This design was run with a modified .lib file in place of the original IHP SG13G2 PDK's. Gate delays, capacitances and power were changed (see the excerpt below), so these are not the results of the original IHP SG13G2. The PDK's .lef, .gds and wire RC files are unchanged.

[src/rtl/snake_pkg.sv]
// Shared definitions for the snake game: playfield geometry, bus widths
// and the food placer state encoding.
package snake_pkg;

    localparam int GRID_W  = 32;
    localparam int GRID_H  = 24;
    localparam int COORD_W = 5;
    localparam int RAND_W  = 14;
    localparam int TRY_W   = 5;

    typedef enum logic [2:0] {
        ST_IDLE,
        ST_REQ,
        ST_WAIT,
        ST_QUERY,
        ST_CHECK,
        ST_FIN
    } placer_state_t;

endpackage

[src/rtl/snake_food_placer.sv]
// Picks a free playfield cell for a new food item by drawing random candidates
// and probing the snake occupancy map, giving up after too many misses.
module snake_food_placer
    import snake_pkg::*;
#(
    parameter int GRID_W    = snake_pkg::GRID_W,
    parameter int GRID_H    = snake_pkg::GRID_H,
    parameter int MAX_TRIES = 16,
    parameter int WDOG_CYC  = 16
) (
    input  logic               i_Clk,
    input  logic               i_Rst,
    input  logic               i_PlaceReq,
    output logic               o_RandNeed,
    input  logic [RAND_W-1:0]  i_RandNum,
    input  logic               i_isRanDone,
    output logic [COORD_W-1:0] o_QueryX,
    output logic [COORD_W-1:0] o_QueryY,
    input  logic               i_Occupied,
    output logic [COORD_W-1:0] o_FoodX,
    output logic [COORD_W-1:0] o_FoodY,
    output logic               o_FoodValid,
    output logic               o_PlaceDone,
    output logic               o_PlaceFail,
    output logic               o_Busy
);

    localparam int WDOG_W = $clog2(WDOG_CYC + 1);

    placer_state_t        state;
    logic [TRY_W-1:0]     try_cnt;
    logic [WDOG_W-1:0]    wdog_cnt;
    logic [COORD_W-1:0]   rand_x;
    logic [COORD_W-1:0]   rand_y;
    logic                 rand_in_range;
    logic                 reject;
    logic                 last_try;
    logic                 unused_rand_msbs;

    assign rand_x           = i_RandNum[COORD_W-1:0];
    assign rand_y           = i_RandNum[2*COORD_W-1:COORD_W];
    assign unused_rand_msbs = ^i_RandNum[RAND_W-1:2*COORD_W];
    assign rand_in_range    = (int'(rand_x) < GRID_W) && (int'(rand_y) < GRID_H);
    assign last_try         = (try_cnt + TRY_W'(1)) == TRY_W'(MAX_TRIES);

    // A try is spent either on an off-grid draw or on a cell the snake covers.
    assign reject = ((state == ST_WAIT) && i_isRanDone && !rand_in_range) ||
                    ((state == ST_CHECK) && i_Occupied);

    always_ff @(posedge i_Clk or posedge i_Rst) begin
        if (i_Rst) begin
            state       <= ST_IDLE;
            try_cnt     <= '0;
            wdog_cnt    <= '0;
            o_RandNeed  <= 1'b0;
            o_QueryX    <= '0;
            o_QueryY    <= '0;
            o_FoodX     <= '0;
            o_FoodY     <= '0;
            o_FoodValid <= 1'b0;
            o_PlaceDone <= 1'b0;
            o_PlaceFail <= 1'b0;
            o_Busy      <= 1'b0;
        end else begin
            o_RandNeed  <= 1'b0;
            o_PlaceDone <= 1'b0;
            o_PlaceFail <= 1'b0;

            case (state)
                ST_IDLE: begin
                    if (i_PlaceReq) begin
                        o_FoodValid <= 1'b0;
                        try_cnt     <= '0;
                        wdog_cnt    <= '0;
                        o_RandNeed  <= 1'b1;
                        o_Busy      <= 1'b1;
                        state       <= ST_REQ;
                    end
                end
                ST_REQ: begin
                    wdog_cnt <= '0;
                    state    <= ST_WAIT;
                end
                ST_WAIT: begin
                    if (i_isRanDone) begin
                        if (rand_in_range) begin
                            o_QueryX <= rand_x;
                            o_QueryY <= rand_y;
                            state    <= ST_QUERY;
                        end
                    end else if (wdog_cnt == WDOG_W'(WDOG_CYC - 1)) begin
                        o_PlaceFail <= 1'b1;
                        o_Busy      <= 1'b0;
                        state       <= ST_IDLE;
                    end else begin
                        wdog_cnt <= wdog_cnt + WDOG_W'(1);
                    end
                end
                ST_QUERY: begin
                    state <= ST_CHECK;
                end
                ST_CHECK: begin
                    if (!i_Occupied) begin
                        o_FoodX     <= o_QueryX;
                        o_FoodY     <= o_QueryY;
                        o_FoodValid <= 1'b1;
                        o_PlaceDone <= 1'b1;
                        state       <= ST_FIN;
                    end
                end
                ST_FIN: begin
                    o_Busy <= 1'b0;
                    state  <= ST_IDLE;
                end
                default: begin
                    o_Busy <= 1'b0;
                    state  <= ST_IDLE;
                end
            endcase

            // Later assignments win, so a rejection overrides the per-state next state.
            if (reject) begin
                try_cnt <= try_cnt + TRY_W'(1);
                if (last_try) begin
                    o_PlaceFail <= 1'b1;
                    o_Busy      <= 1'b0;
                    state       <= ST_IDLE;
                end else begin
                    o_RandNeed <= 1'b1;
                    state      <= ST_REQ;
                end
            end
        end
    end

endmodule

[config.mk]
export PLATFORM = ihp-sg13g2
export DESIGN_NAME = snake_food_placer
export DESIGN_NICKNAME = d
export VERILOG_FILES = /design/src/rtl/snake_pkg.sv /design/src/rtl/snake_food_placer.sv
export SDC_FILE = /design/constraint.sdc
export NUM_CORES = 1
export LEC_CHECK = 0
export BUFFER_PORTS_ARGS = -buffer_cell sg13g2_buf_2
export CAP_MARGIN = 5
export CORE_UTILIZATION = 35
export DETAILED_ROUTE_END_ITERATION = 8
export GPL_TIMING_DRIVEN = 0
export LIB_FILES = /design/modified/sg13g2_stdcell_typ_1p20V_25C.lib
export PLACE_DENSITY = 0.58
export SYNTH_ARGS = -nofsm -noshare
export SYNTH_HDL_FRONTEND = slang
export SYNTH_SLANG_ARGS = --single-unit
export TNS_END_PERCENT = 10
[constraint.sdc]
create_clock -name i_Clk -period 4.2 [get_ports i_Clk]
set_input_delay 0.42 -clock i_Clk [delete_from_list [all_inputs] [get_ports i_Clk]]
set_output_delay 0.42 -clock i_Clk [all_outputs]
set_load 0.005 [all_outputs]
[ihp-sg13g2_excerpts/config.mk]
# From ihp-sg13g2/config.mk (excerpt)
# The design's config.mk overrides what is set with ?=.
export DONT_USE_CELLS += \
sg13g2_lgcp_1 \
sg13g2_sighold \
sg13g2_slgcp_1 \
sg13g2_dfrbp_2
export IO_PLACER_V ?= Metal2
export IO_PLACER_H ?= Metal3
export MIN_ROUTING_LAYER    ?= Metal2
export MAX_ROUTING_LAYER    ?= Metal5
[ihp-sg13g2_excerpts/tech.lef]
# From ihp-sg13g2/lef/sg13g2_tech.lef (excerpt)
LAYER Metal1
  TYPE ROUTING ;
  DIRECTION HORIZONTAL ;
  PITCH 0.42 ;
  WIDTH 0.16 ;
END Metal1
LAYER Metal2
  TYPE ROUTING ;
  DIRECTION VERTICAL ;
  PITCH 0.48 ;
  WIDTH 0.20 ;
END Metal2
LAYER Metal3
  TYPE ROUTING ;
  DIRECTION HORIZONTAL ;
  PITCH 0.42 ;
  WIDTH 0.20 ;
END Metal3
LAYER Metal4
  TYPE ROUTING ;
  DIRECTION VERTICAL ;
  PITCH 0.48 ;
  WIDTH 0.20 ;
END Metal4
LAYER Metal5
  TYPE ROUTING ;
  DIRECTION HORIZONTAL ;
  PITCH 0.42 ;
  WIDTH 0.20 ;
END Metal5
# From ihp-sg13g2/lef/sg13g2_stdcell.lef (excerpt)
SITE CoreSite
  CLASS CORE ;
  SIZE 0.48 BY 3.78 ;
END CoreSite
[ihp-sg13g2_excerpts/setRC.tcl]
# From ihp-sg13g2/setRC.tcl (excerpt)
# Resistance in kohm and capacitance in pF, per um of wire. Final timing uses extracted values instead.
set_layer_rc -layer Metal2 -resistance 2.53519E-03 -capacitance 1.69121E-04
set_layer_rc -layer Metal3 -resistance 1.54329E-03 -capacitance 1.82832E-04
set_layer_rc -layer Metal4 -resistance 6.31424E-04 -capacitance 1.66454E-04
set_layer_rc -layer Metal5 -resistance 6.84051E-04 -capacitance 8.57431E-05
set_wire_rc -signal -resistance 2.07259E-03 -capacitance 1.73072E-04
set_wire_rc -clock -resistance 2.48603E-03 -capacitance 1.44812E-04
[ihp-sg13g2_excerpts/modified/cells.lib]
/* modified .lib: these are not the original PDK's values */
/* An excerpt, not the whole library; the values are the modified ones that the flow read. It holds,
   for a selection of cell families, the type with the most instances after synthesis of the first
   run. Some cells of the worst setup path after layout of the first run are included. Delay tables
   are given for some arcs of that path, cut to the rows and columns near its slews and loads. Where
   several tables fit an arc's edges, the slowest sets its delay; tables that set no delay on this
   path are left out. The other tables are samples, cut to their first index points. Other cells,
   attributes and tables are omitted. */
/* /design/modified/sg13g2_stdcell_typ_1p20V_25C.lib (modified) */
library (sg13g2_stdcell_typ_1p20V_25C) {
  delay_model : table_lookup;
  capacitive_load_unit (1,pf);
  leakage_power_unit : "1pW";
  time_unit : "1ns";
  voltage_unit : "1V";
  input_threshold_pct_fall : 50;
  input_threshold_pct_rise : 50;
  nom_voltage : 1.2;
  output_threshold_pct_fall : 50;
  output_threshold_pct_rise : 50;
  slew_lower_threshold_pct_fall : 20;
  slew_lower_threshold_pct_rise : 20;
  slew_upper_threshold_pct_fall : 80;
  slew_upper_threshold_pct_rise : 80;
  power_lut_template (POWER_7x7ds1) {
    variable_1 : input_transition_time;
    variable_2 : total_output_net_capacitance;
  }
  lu_table_template (TIMING_DELAY_7x7ds1) {
    variable_1 : input_net_transition;
    variable_2 : total_output_net_capacitance;
  }
  power_lut_template (passive_POWER_7x1ds1) {
    variable_1 : input_transition_time;
  }
  cell (sg13g2_a21oi_1) {
    area : 9.072;
    cell_leakage_power : 99.595;
    pin (Y) {
      direction : "output";
      function : "!((A1*A2)+B1)";
      timing () {
        related_pin : "A1";
        timing_sense : negative_unate;
        timing_type : combinational;
        cell_rise (TIMING_DELAY_7x7ds1) {
          index_1 ("0.0186, 0.0966");
          index_2 ("0.001, 0.0234");
          values ( \
            "0.0924131, 0.352045", \
            "0.143116, 0.415989" \
          );
        }
      }
    }
    pin (A1) {
      direction : "input";
      capacitance : 0.00298378;
    }
    pin (A2) {
      direction : "input";
      capacitance : 0.003019;
    }
    pin (B1) {
      direction : "input";
      capacitance : 0.00284951;
    }
  }
  cell (sg13g2_and2_1) {
    area : 9.072;
    cell_leakage_power : 181.645;
    pin (X) {
      direction : "output";
      function : "(A*B)";
      timing () {
        related_pin : "A";
        timing_sense : positive_unate;
        timing_type : combinational;
        cell_rise (TIMING_DELAY_7x7ds1) {
          index_1 ("0.0186, 0.0966");
          index_2 ("0.001, 0.0234");
          values ( \
            "0.109391, 0.222885", \
            "0.162504, 0.277604" \
          );
        }
      }
    }
    pin (A) {
      direction : "input";
      capacitance : 0.00340703;
    }
    pin (B) {
      direction : "input";
      capacitance : 0.0033984;
    }
  }
  cell (sg13g2_buf_1) {
    area : 7.2576;
    pin (X) {
      direction : "output";
      function : "A";
      timing () {
        related_pin : "A";
        timing_sense : positive_unate;
        timing_type : combinational;
        cell_fall (TIMING_DELAY_7x7ds1) {
          index_1 ("0.0186, 0.0966, 0.174");
          index_2 ("0.039, 0.0648, 0.108");
          values ( \
            "0.198456, 0.278234, 0.411643", \
            "0.246148, 0.32599, 0.459416", \
            "0.275946, 0.356, 0.489372" \
          );
        }
      }
    }
    pin (A) {
      direction : "input";
      capacitance : 0.00258026;
    }
  }
  cell (sg13g2_buf_4) {
    area : 14.5152;
    cell_leakage_power : 320.486;
    pin (X) {
      direction : "output";
      function : "A";
      timing () {
        related_pin : "A";
        timing_sense : positive_unate;
        timing_type : combinational;
        cell_fall (TIMING_DELAY_7x7ds1) {
          index_1 ("0.174, 0.3294");
          index_2 ("0.001, 0.0936");
          values ( \
            "0.17309, 0.266631", \
            "0.221905, 0.32218" \
          );
        }
      }
    }
    pin (A) {
      direction : "input";
      capacitance : 0.00422045;
    }
  }
  cell (sg13g2_dfrbpq_1) {
    area : 48.9888;
    cell_leakage_power : 372.677;
    pin (Q) {
      direction : "output";
      function : "IQ";
      timing () {
        related_pin : "CLK";
        timing_sense : non_unate;
        timing_type : rising_edge;
        cell_fall (TIMING_DELAY_7x7ds1) {
          index_1 ("0.0186, 0.0966, 0.174");
          index_2 ("0.001, 0.0234, 0.039");
          values ( \
            "0.257656, 0.349227, 0.407031", \
            "0.320463, 0.412245, 0.470277", \
            "0.362686, 0.454419, 0.512388" \
          );
        }
      }
    }
    pin (CLK) {
      direction : "input";
      capacitance : 0.00307434;
      internal_power () {
        rise_power (passive_POWER_7x1ds1) {
          index_1 ("0.0186, 0.0966");
          values ( \
            "0.0101631, 0.00980766" \
          );
        }
      }
    }
    pin (D) {
      direction : "input";
      capacitance : 0.00157578;
    }
    pin (RESET_B) {
      direction : "input";
      capacitance : 0.00564619;
    }
    ff (IQ,IQN) {
      clear : "RESET_B'";
      clocked_on : "CLK";
      next_state : "D";
    }
  }
  cell (sg13g2_inv_1) {
    area : 5.4432;
    cell_leakage_power : 47.2524;
    pin (Y) {
      direction : "output";
      function : "!(A)";
      timing () {
        related_pin : "A";
        timing_sense : negative_unate;
        timing_type : combinational;
        cell_rise (TIMING_DELAY_7x7ds1) {
          index_1 ("0.0186, 0.0966");
          index_2 ("0.001, 0.0234");
          values ( \
            "0.0215929, 0.0891417", \
            "0.0418251, 0.133748" \
          );
        }
      }
    }
    pin (A) {
      direction : "input";
      capacitance : 0.00286745;
    }
  }
  cell (sg13g2_mux2_1) {
    area : 18.144;
    cell_leakage_power : 285.753;
    pin (X) {
      direction : "output";
      function : "(!S*A0)+(S*A1)";
      timing () {
        related_pin : "S";
        timing_sense : negative_unate;
        timing_type : combinational;
        when : "(A0 * !A1)";
        cell_rise (TIMING_DELAY_7x7ds1) {
          index_1 ("0.0966, 0.174, 0.3294");
          index_2 ("0.001, 0.0234");
          values ( \
            "0.287306, 0.421143", \
            "0.327276, 0.461063", \
            "0.384008, 0.517919" \
          );
        }
      }
      internal_power () {
        related_pin : "S";
        rise_power (POWER_7x7ds1) {
          index_1 ("0.0186, 0.0966");
          index_2 ("0.001, 0.0234");
          values ( \
            "0.00571837, 0.00595814", \
            "0.00566082, 0.00588844" \
          );
        }
      }
    }
    pin (A0) {
      direction : "input";
      capacitance : 0.00347569;
    }
    pin (A1) {
      direction : "input";
      capacitance : 0.00360576;
    }
    pin (S) {
      direction : "input";
      capacitance : 0.00631289;
    }
  }
  cell (sg13g2_nand3_1) {
    area : 9.072;
    cell_leakage_power : 58.4138;
    pin (Y) {
      direction : "output";
      function : "!(A*B*C)";
      internal_power () {
        related_pin : "C";
        rise_power (POWER_7x7ds1) {
          index_1 ("0.0186, 0.0966, 0.174");
          index_2 ("0.001, 0.0234");
          values ( \
            "0.00230509, 0.00231677", \
            "0.002097, 0.00221219", \
            "0.0021557, 0.00215691" \
          );
        }
      }
    }
    pin (A) {
      direction : "input";
      capacitance : 0.00383009;
    }
    pin (B) {
      direction : "input";
      capacitance : 0.00400262;
    }
    pin (C) {
      direction : "input";
      capacitance : 0.0039623;
    }
  }
  cell (sg13g2_nand3b_1) {
    area : 12.7008;
    pin (Y) {
      direction : "output";
      function : "!(!A_N*B*C)";
      timing () {
        related_pin : "B";
        timing_sense : negative_unate;
        timing_type : combinational;
        cell_fall (TIMING_DELAY_7x7ds1) {
          index_1 ("0.174, 0.3294, 0.6408");
          index_2 ("0.001, 0.0234");
          values ( \
            "0.118599, 0.311018", \
            "0.146757, 0.375971", \
            "0.186018, 0.481071" \
          );
        }
      }
    }
    pin (A_N) {
      direction : "input";
      capacitance : 0.002956;
    }
    pin (B) {
      direction : "input";
      capacitance : 0.00395421;
    }
    pin (C) {
      direction : "input";
      capacitance : 0.00397649;
    }
  }
  cell (sg13g2_nor2_1) {
    area : 7.2576;
    cell_leakage_power : 106.142;
    pin (Y) {
      direction : "output";
      function : "!(A+B)";
    }
    pin (A) {
      direction : "input";
      capacitance : 0.00294946;
    }
    pin (B) {
      direction : "input";
      capacitance : 0.00283149;
    }
  }
  cell (sg13g2_nor2_2) {
    area : 10.8864;
    pin (Y) {
      direction : "output";
      function : "!(A+B)";
      timing () {
        related_pin : "A";
        timing_sense : negative_unate;
        timing_type : combinational;
        cell_rise (TIMING_DELAY_7x7ds1) {
          index_1 ("0.0186, 0.0966, 0.174, 0.3294");
          index_2 ("0.0234, 0.039, 0.0648");
          values ( \
            "0.160367, 0.228856, 0.341624", \
            "0.206716, 0.276407, 0.389814", \
            "0.242702, 0.316458, 0.432123", \
            "0.299709, 0.384541, 0.510407" \
          );
        }
      }
    }
    pin (A) {
      direction : "input";
      capacitance : 0.00562922;
    }
    pin (B) {
      direction : "input";
      capacitance : 0.00543619;
    }
  }
  cell (sg13g2_o21ai_1) {
    area : 9.072;
    cell_leakage_power : 93.7136;
    pin (Y) {
      direction : "output";
      function : "!((A1+A2)*B1)";
      timing () {
        related_pin : "A1";
        timing_sense : negative_unate;
        timing_type : combinational;
        cell_rise (TIMING_DELAY_7x7ds1) {
          index_1 ("0.0186, 0.0966, 0.174");
          index_2 ("0.001, 0.0234");
          values ( \
            "0.102267, 0.342149", \
            "0.145883, 0.391729", \
            "0.174243, 0.43416" \
          );
        }
      }
    }
    pin (A1) {
      direction : "input";
      capacitance : 0.00407958;
    }
    pin (A2) {
      direction : "input";
      capacitance : 0.00404213;
    }
    pin (B1) {
      direction : "input";
      capacitance : 0.00388365;
    }
  }
  cell (sg13g2_or3_1) {
    area : 12.7008;
    cell_leakage_power : 112.169;
    pin (X) {
      direction : "output";
      function : "(A+B+C)";
      timing () {
        related_pin : "A";
        timing_sense : positive_unate;
        timing_type : combinational;
        cell_rise (TIMING_DELAY_7x7ds1) {
          index_1 ("0.0186, 0.0966");
          index_2 ("0.001, 0.0234, 0.039");
          values ( \
            "0.0819866, 0.16789, 0.223402", \
            "0.133911, 0.220316, 0.275777" \
          );
        }
      }
    }
    pin (A) {
      direction : "input";
      capacitance : 0.00259423;
    }
    pin (B) {
      direction : "input";
      capacitance : 0.00252763;
    }
    pin (C) {
      direction : "input";
      capacitance : 0.00240308;
    }
  }
  cell (sg13g2_xor2_1) {
    area : 14.5152;
    cell_leakage_power : 221.78;
    pin (X) {
      direction : "output";
      function : "(A^B)";
      timing () {
        related_pin : "A";
        timing_sense : non_unate;
        timing_type : combinational;
        cell_rise (TIMING_DELAY_7x7ds1) {
          index_1 ("0.0186, 0.0966");
          index_2 ("0.001, 0.0234");
          values ( \
            "0.102771, 0.333667", \
            "0.152844, 0.391592" \
          );
        }
      }
    }
    pin (A) {
      direction : "input";
      capacitance : 0.00815828;
    }
    pin (B) {
      direction : "input";
      capacitance : 0.00729257;
    }
  }
}
Results with the modified .lib:
## Use of the excerpt's cells after synthesis of the first run

Instances and area:

| cell | count | total area (sq um) |
|---|---|---|
| dfrbpq_1 | 38 | 1,861.6 |
| mux2_1 | 20 | 362.9 |
| nand3_1 | 10 | 90.7 |
| nor2_1 | 9 | 65.3 |
| inv_1 | 9 | 49.0 |
| a21oi_1 | 7 | 63.5 |
| o21ai_1 | 7 | 63.5 |
| or3_1 | 4 | 50.8 |
| buf_4 | 3 | 43.5 |
| nand3b_1 | 3 | 38.1 |
| and2_1 | 3 | 27.2 |
| xor2_1 | 2 | 29.0 |
| nor2_2 | 2 | 21.8 |
| types not in the excerpt (11) | 35 | 350.0 |
| all cells | 152 | 3,117.0 |

## Cell delays on the worst setup path of the routed design of the first run

With extracted wires. A load is pins plus wire; the timer also models wire resistance, so a delay can differ from the table's value at that load.

| launch | value |
|---|---|
| kind | register to register |
| clock arrival at the launching flip-flop | 0.3366 ns |

Arcs:

| cell | timing arc | transitions | input wire delay (ns) | input slew (ns) | fanout | load capacitance (pF) | arc delay (ns) | arrival at the output (ns) |
|---|---|---|---|---|---|---|---|---|
| dfrbpq_1 | CLK to Q | rise to fall | 0.0000 | 0.0611 | 6 | 0.0313 | 0.4127 | 0.7493 |
| nor2_2 | A to Y | fall to rise | 0.0004 | 0.1693 | 5 | 0.0274 | 0.2590 | 1.0088 |
| nand3b_1 | B to Y | rise to fall | 0.0001 | 0.2074 | 3 | 0.0221 | 0.3134 | 1.3223 |
| buf_4 | A to X | fall to fall | 0.0004 | 0.2689 | 3 | 0.0265 | 0.2296 | 1.5522 |
| buf_1 | A to X | fall to fall | 0.0003 | 0.0604 | 8 | 0.0629 | 0.2973 | 1.8498 |
| mux2_1 | S to X | fall to rise | 0.0011 | 0.2755 | 1 | 0.0044 | 0.3850 | 2.2359 |

| end of the path | value |
|---|---|
| arrival time | 2.2359 ns |
| required time | 4.3242 ns |
| setup slack | 2.0882 ns |

Results with the modified .lib:
==> results_dict.tcl, run 1 <==
set metrics [dict create \
    gp_congestion 0.461 \
    drc 0 \
    status "finished clean" \
    layout-drive-gt1-share 0.271 \
    htreeDepth 3 \
    arrival_ns 2.24 \
    ys_warn_count 1 \
    synth.area.top_cells "dfrbpq_1 60%, mux2_1 12%, nand3_1 2.9%" \
    holdBufCountCts 0 \
    synth_cell_types 24 \
    dieArea_um2 16700 \
    max_freq_mhz 474 \
    startpoint_type "register" \
    die_w_um 129 \
    nFillCells 518 \
    overflow 0 \
    clk_latency_ns 0.34 \
    setup_tns_ns 0 \
    root_buffer "buf_4" \
    rows 24 \
    drtPass1Iterations 4 \
    io_buffers 39 \
    synthesis.area_um2 3120 \
    cts_buffer_depth 2 \
    grt_first_pass_wirelength_um 8700 \
    cts_tree "built" \
    clkSinkCount 38 \
    area_growth_syn_to_layout_pct 18.0 \
    register_area_um2 1860 \
    postCtsSetupBuffers 0 \
    avgSynthCellArea_um2 20.5 \
    grt_pass1_vias 1405 \
    path_class "reg2reg" \
    drt_iter0_drc 66 \
    tapCellCount 0 \
    core-area_um2 8530 \
    crit_path_max_fanout 8 \
    nNetsFinal 229 \
    vias_per_cell 6.24 \
    wire_per_inst_um 26.3 \
    synth_seq_cells 38 \
    cap_violations 0 \
    synth_nets 171 \
    leakage_nw 244 \
    fin_util 0.431 \
    ys_seq_area_frac 0.597 \
    vias 1311 \
    synthMuxAreaShare 0.116 \
    path_clk_slew_ns 0.06 \
    cts-resized-gates 0 \
    hold_class "in2reg" \
    synth_compound_area_frac 0.0756 \
    yosysTopAreaCellShare 0.597 \
    antenna_found_initial 0 \
    track_usage 0.0483 \
    endpoint_kind "register" \
    power_density_nw_per_um2 301 \
    synth_comb_area_leader "simple AND/OR/NAND/NOR gates" \
    numCtsBuffers 9 \
    ir_worst_vdd_mv 1.56 \
    setup_viol 0 \
    rsz0062_at_grt "no" \
    io_pins 44 \
    clock-skew-final_ns 0.00607 \
    syn_inst 152 \
    slew_viol_final 0 \
    die_h_um 129 \
    worstMarginPinSlew_ns 0.367 \
    fin_crit_sh 0.503 \
    diodes 0 \
    initial_core_util 0.365 \
    worst_ep_required_time_ns 4.32 \
    synth-simple-area-share 0.169 \
    wirelength_um 5520 \
    yosys.area.top_type "dfrbpq_1" \
    maxSlewHeadroom 0.854 \
    grt_max_degree 9 \
    dp_hpwl_um 4250 \
    multi_input_comb_area_um2 1150 \
    drv_fanout 0 \
    hold_viol 0 \
    synth_xor_xnor_area_share 0.00931 \
    antenna_left 0 \
    fin_crit_ns 2.11 \
]
## critical path, cell delays in order, from the launching register on
cell      delay [ns]
dfrbpq_1        0.41
nor2_2          0.26
nand3b_1        0.31
buf_4           0.23
buf_1           0.30
mux2_1          0.38
## power by group
part | switching [mW] | internal (mW)
Sequential | 0.0735 | 0.622
Clock | 0.0854 | 0.0679
Combinational | 0.134 | 0.123
## area by class of cell
type	count	area share
Multi-Input combinational cell	101	0.314
Timing Repair Buffer	47	0.112
Buffer	4	0.0143
Sequential cell	38	0.506
Clock buffer	11	0.0405
Inverter	9	0.0133
## placed cells by master, fill, tap and decap left out, types with 3 or more instances in the layout
| master | Yosys | routed |
|---|---|---|
| a22oi_1 | 4 | 4 |
| buf_4 | 3 | 12 |
| buf_2 | 1 | 42 |
| or2_1 | 3 | 3 |
| o21ai_1 | 7 | 7 |
| mux2_1 | 20 | 20 |
| buf_1 | 0 | 8 |
| or3_1 | 4 | 4 |
| nor4_1 | 3 | 3 |
| inv_1 | 9 | 9 |
| nor2_1 | 9 | 9 |
| a21o_1 | 4 | 4 |
| dfrbpq_1 | 38 | 38 |
| nand3b_1 | 3 | 3 |
| and2_1 | 3 | 3 |
| nand3_1 | 10 | 10 |
| nand2_1 | 10 | 10 |
| a21oi_1 | 7 | 7 |
| nand4_1 | 5 | 5 |
## per-stage QoR
stage / hold WS, ns / power, mW / worst slack (ns) / instance area, um2 / std cells
2_1_floorplan: 0.436 / 0.842 / 2.57 / 3120 / 152
3_3_place_gp: 0.470 / 0.960 / 2.15 / 3470 / 191
3_5_place_dp: 0.468 / 0.968 / 2.09 / 3530 / 199
4_1_cts: 0.414 / 1.12 / 2.04 / 3680 / 210
5_1_grt: 0.408 / 1.18 / 1.88 / 3680 / 210
6_report: 0.428 / 1.11 / 2.09 / 3680 / 210
## registers in the layout, indices dropped and copies added, names as in the netlist
| register | count |
|---|---|
| wdog_cnt | 5 |
| o_FoodY | 5 |
| o_QueryX | 5 |
| state | 3 |
| o_QueryY | 5 |
| o_FoodValid | 1 |
| o_RandNeed | 1 |
| o_PlaceDone | 1 |
| o_PlaceFail | 1 |
| o_Busy | 1 |
| o_FoodX | 5 |
| try_cnt | 5 |
## cells by family (layout without fill, tap and decap cells)
logic type | count (synthesis) | after routing
mux | 20 | 20
flops | 38 | 38
simple gates | 56 | 56
xor+xnor | 2 | 2
buf+inv | 13 | 71
compound gates | 23 | 23
## metal layers
layer   part of all wire  GRT usage  wire length (um)
Metal5                 0          0                 0
Metal4             0.020          0               109
Metal3              0.50     0.0813              2750
Metal2              0.48      0.116              2670
## worst paths after layout
check	slack [ns]	cells after the start	end	startpoint
worst max-delay path	2.09	5	o_FoodY[1]	state[1]
worst min register to register	0.50	2	wdog_cnt[4]	wdog_cnt[4]
max in group asynchronous	2.94	4	o_QueryX[3]	i_Rst
worst max register to register	2.09	5	o_FoodY[1]	state[1]
worst min-delay path	0.43	2	o_QueryX[3]	i_RandNum[3]
min in group asynchronous	0.80	3	state[0]	i_Rst
## synthesized netlist by cell type (all sizes together)
cell and number:
a21o 4, a21oi 7, a221oi 1, a22oi 4
and2 3, and3 1, buf 4, dfrbpq 38
inv 9, mux2 20, nand2 10, nand2b 3
nand3 10, nand3b 3, nand4 5, nor2 11
nor4 3, o21ai 7, or2 3, or3 4
xor2 2
(Power assumes the default switching activity.)
==> run 2: changes to the inputs <==
--- a/config.mk
+++ b/config.mk
@@ -11,7 +11,7 @@
 export DETAILED_ROUTE_END_ITERATION = 8
 export GPL_TIMING_DRIVEN = 0
 export LIB_FILES = /design/modified/sg13g2_stdcell_typ_1p20V_25C.lib
-export PLACE_DENSITY = 0.58
+export PLACE_DENSITY = 0.6
 export SYNTH_ARGS = -nofsm -noshare
 export SYNTH_HDL_FRONTEND = slang
 export SYNTH_SLANG_ARGS = --single-unit
==> constraint.sdc (replaced) <==
create_clock -name i_Clk -period 1.9 [get_ports i_Clk]
set_input_delay 0.19 -clock i_Clk [delete_from_list [all_inputs] [get_ports i_Clk]]
set_output_delay 0.19 -clock i_Clk [all_outputs]
set_load 0.005 [all_outputs]
Results with the modified .lib:
==> results_dict.tcl, run 2 (same netlist as run 1, synthesis figures left out) <==
set metrics [dict create \
    crit_path_max_fanout 8 \
    htreeDepth 3 \
    critPathSlowestCell "dfrbpq_2" \
    worst_ep_required_time_ns 1.98 \
    intPower_mw 1.82 \
    path_clk_slew_ns 0.07 \
    startpoint_type "register" \
    finalPower_mw 2.50 \
    worstMarginPinSlew_ns 0.340 \
    gp_congestion 0.459 \
    maxSlewHeadroom 0.864 \
    endpoint_kind "register" \
    rows 24 \
    wirelength_um 5720 \
    critPathMaxStageDelay_ns 0.35 \
    cts_buffer_depth 2 \
    antenna_found_initial 0 \
    io_buffers 39 \
    hold_class "in2reg" \
    p_comb_frac 0.244 \
    status "finished clean" \
    dp_hpwl_um 4280 \
    clock-skew-final_ns 0.00741 \
    dieArea_um2 16700 \
    initial_core_util 0.365 \
    fin_crit_sh 0.984 \
    cap_violations 0 \
    multi_input_comb_area_um2 1160 \
    root_buffer "buf_4" \
    layout-drive-gt1-share 0.301 \
    clkSinkCount 38 \
    numCtsBuffers 9 \
    clk_latency_ns 0.34 \
    slew_viol_final 0 \
    max_freq_mhz 535 \
    ir_worst_vdd_mv 3.85 \
    leakage_nw 242 \
    antenna_left 0 \
    io_pins 44 \
    critical-path-top-delay-family "simple AND/OR/NAND/NOR gates" \
    setup_tns_ns 0 \
    swShare 0.272 \
    drc 0 \
    vias 1308 \
    drt_iter0_drc 71 \
    diodes 0 \
    nFillCells 525 \
    grt_pass1_vias 1367 \
    rsz0062_at_grt "yes" \
    die_w_um 129 \
    final_common_cell "buf_2" \
    arrival_ns 1.95 \
    area_growth_syn_to_layout_pct 20.3 \
    setup_viol 0 \
    fin_util 0.439 \
    drv_fanout 0 \
    tapCellCount 0 \
    final_cell_mix "44 x buf_2, 35 x dfrbpq_1, 20 x mux2_1" \
    power_density_nw_per_um2 666 \
    nNetsFinal 235 \
    track_usage 0.0487 \
    vias_per_cell 6.06 \
    clockPowerShare 0.137 \
    hold_viol 0 \
    seqPwrFrac 0.619 \
    overflow 0 \
    switchingPower_mw 0.681 \
    fin_crit_ns 1.87 \
    die_h_um 129 \
    drtPass1Iterations 4 \
    cp_cell_sequence "buf_4 -> buf_2 -> o21ai_1 -> and3_1 -> nand4_1 -> a22oi_1" \
    holdBufCountCts 0 \
    register_area_um2 1870 \
    grt_first_pass_wirelength_um 8650 \
    path_class "reg2reg" \
    cts_tree "built" \
    grt_max_degree 9 \
    wire_per_inst_um 26.5 \
    path_buf_inv 2 \
    core-area_um2 8530 \
]
[run 2: power by group through the flow]
stage,registers (mW),clock network [mW],logic (mW)
after floorplan,1.53,0,0.331
after detailed placement,1.56,0,0.583
after global routing,1.57,0.383,0.679
after CTS,1.54,0.356,0.603
final,1.55,0.343,0.609
after global placement,1.56,0,0.570
[run 2: area by class of cell]
cell class              count  share of cell area
flip-flops and latches     38               0.498
repair buffers             53               0.124
clock buffers              11              0.0397
inverters                   9              0.0131
plain buffers               4              0.0140
multi-input cells         101               0.311
[run 2: through the flow]
step	std cells	hold slack, ns	setup slack, ns	instance area, um2
floorplan	152	0.421	0.312	3120
global placement	191	0.466	-0.0354	3470
detailed placement	199	0.472	-0.187	3530
CTS	212	0.191	-0.00209	3710
global route	216	0.179	-0.0655	3750
finish	216	0.200	0.0311	3750
[run 2: repair_timing]
| action | in CTS | in global routing |
|---|---|---|
| pin swaps | 4 | 5 |
| endpoints found under the setup margin | 10 | 20 |
| setup buffers | 2 | 4 |
| resized for setup | 4 | 3 |
[run 2: worst paths after layout]
| path | slack [ns] | endpoint | startpoint | cells past startpoint |
|---|---|---|---|---|
| hold reg to reg | 0.50 | wdog_cnt[4] | wdog_cnt[4] | 2 |
| setup / recovery | 0.03 | wdog_cnt[3] | state[0] | 6 |
| max in group asynchronous | 0.83 | o_QueryX[2] | i_Rst | 4 |
| setup reg to reg | 0.03 | wdog_cnt[3] | state[0] | 6 |
| min in group asynchronous | 0.58 | state[1] | i_Rst | 3 |
| hold / removal | 0.20 | o_QueryX[3] | i_RandNum[3] | 2 |
[run 2: metal layers]
metal | vias to the layer above | routed length (um) | track usage
Metal2 | 595 | 2930 | 0.117
Metal4 | 0 | 42 | 0
Metal1 | 695 | - | -
Metal3 | 18 | 2740 | 0.0816
Metal5 | - | 0 | 0
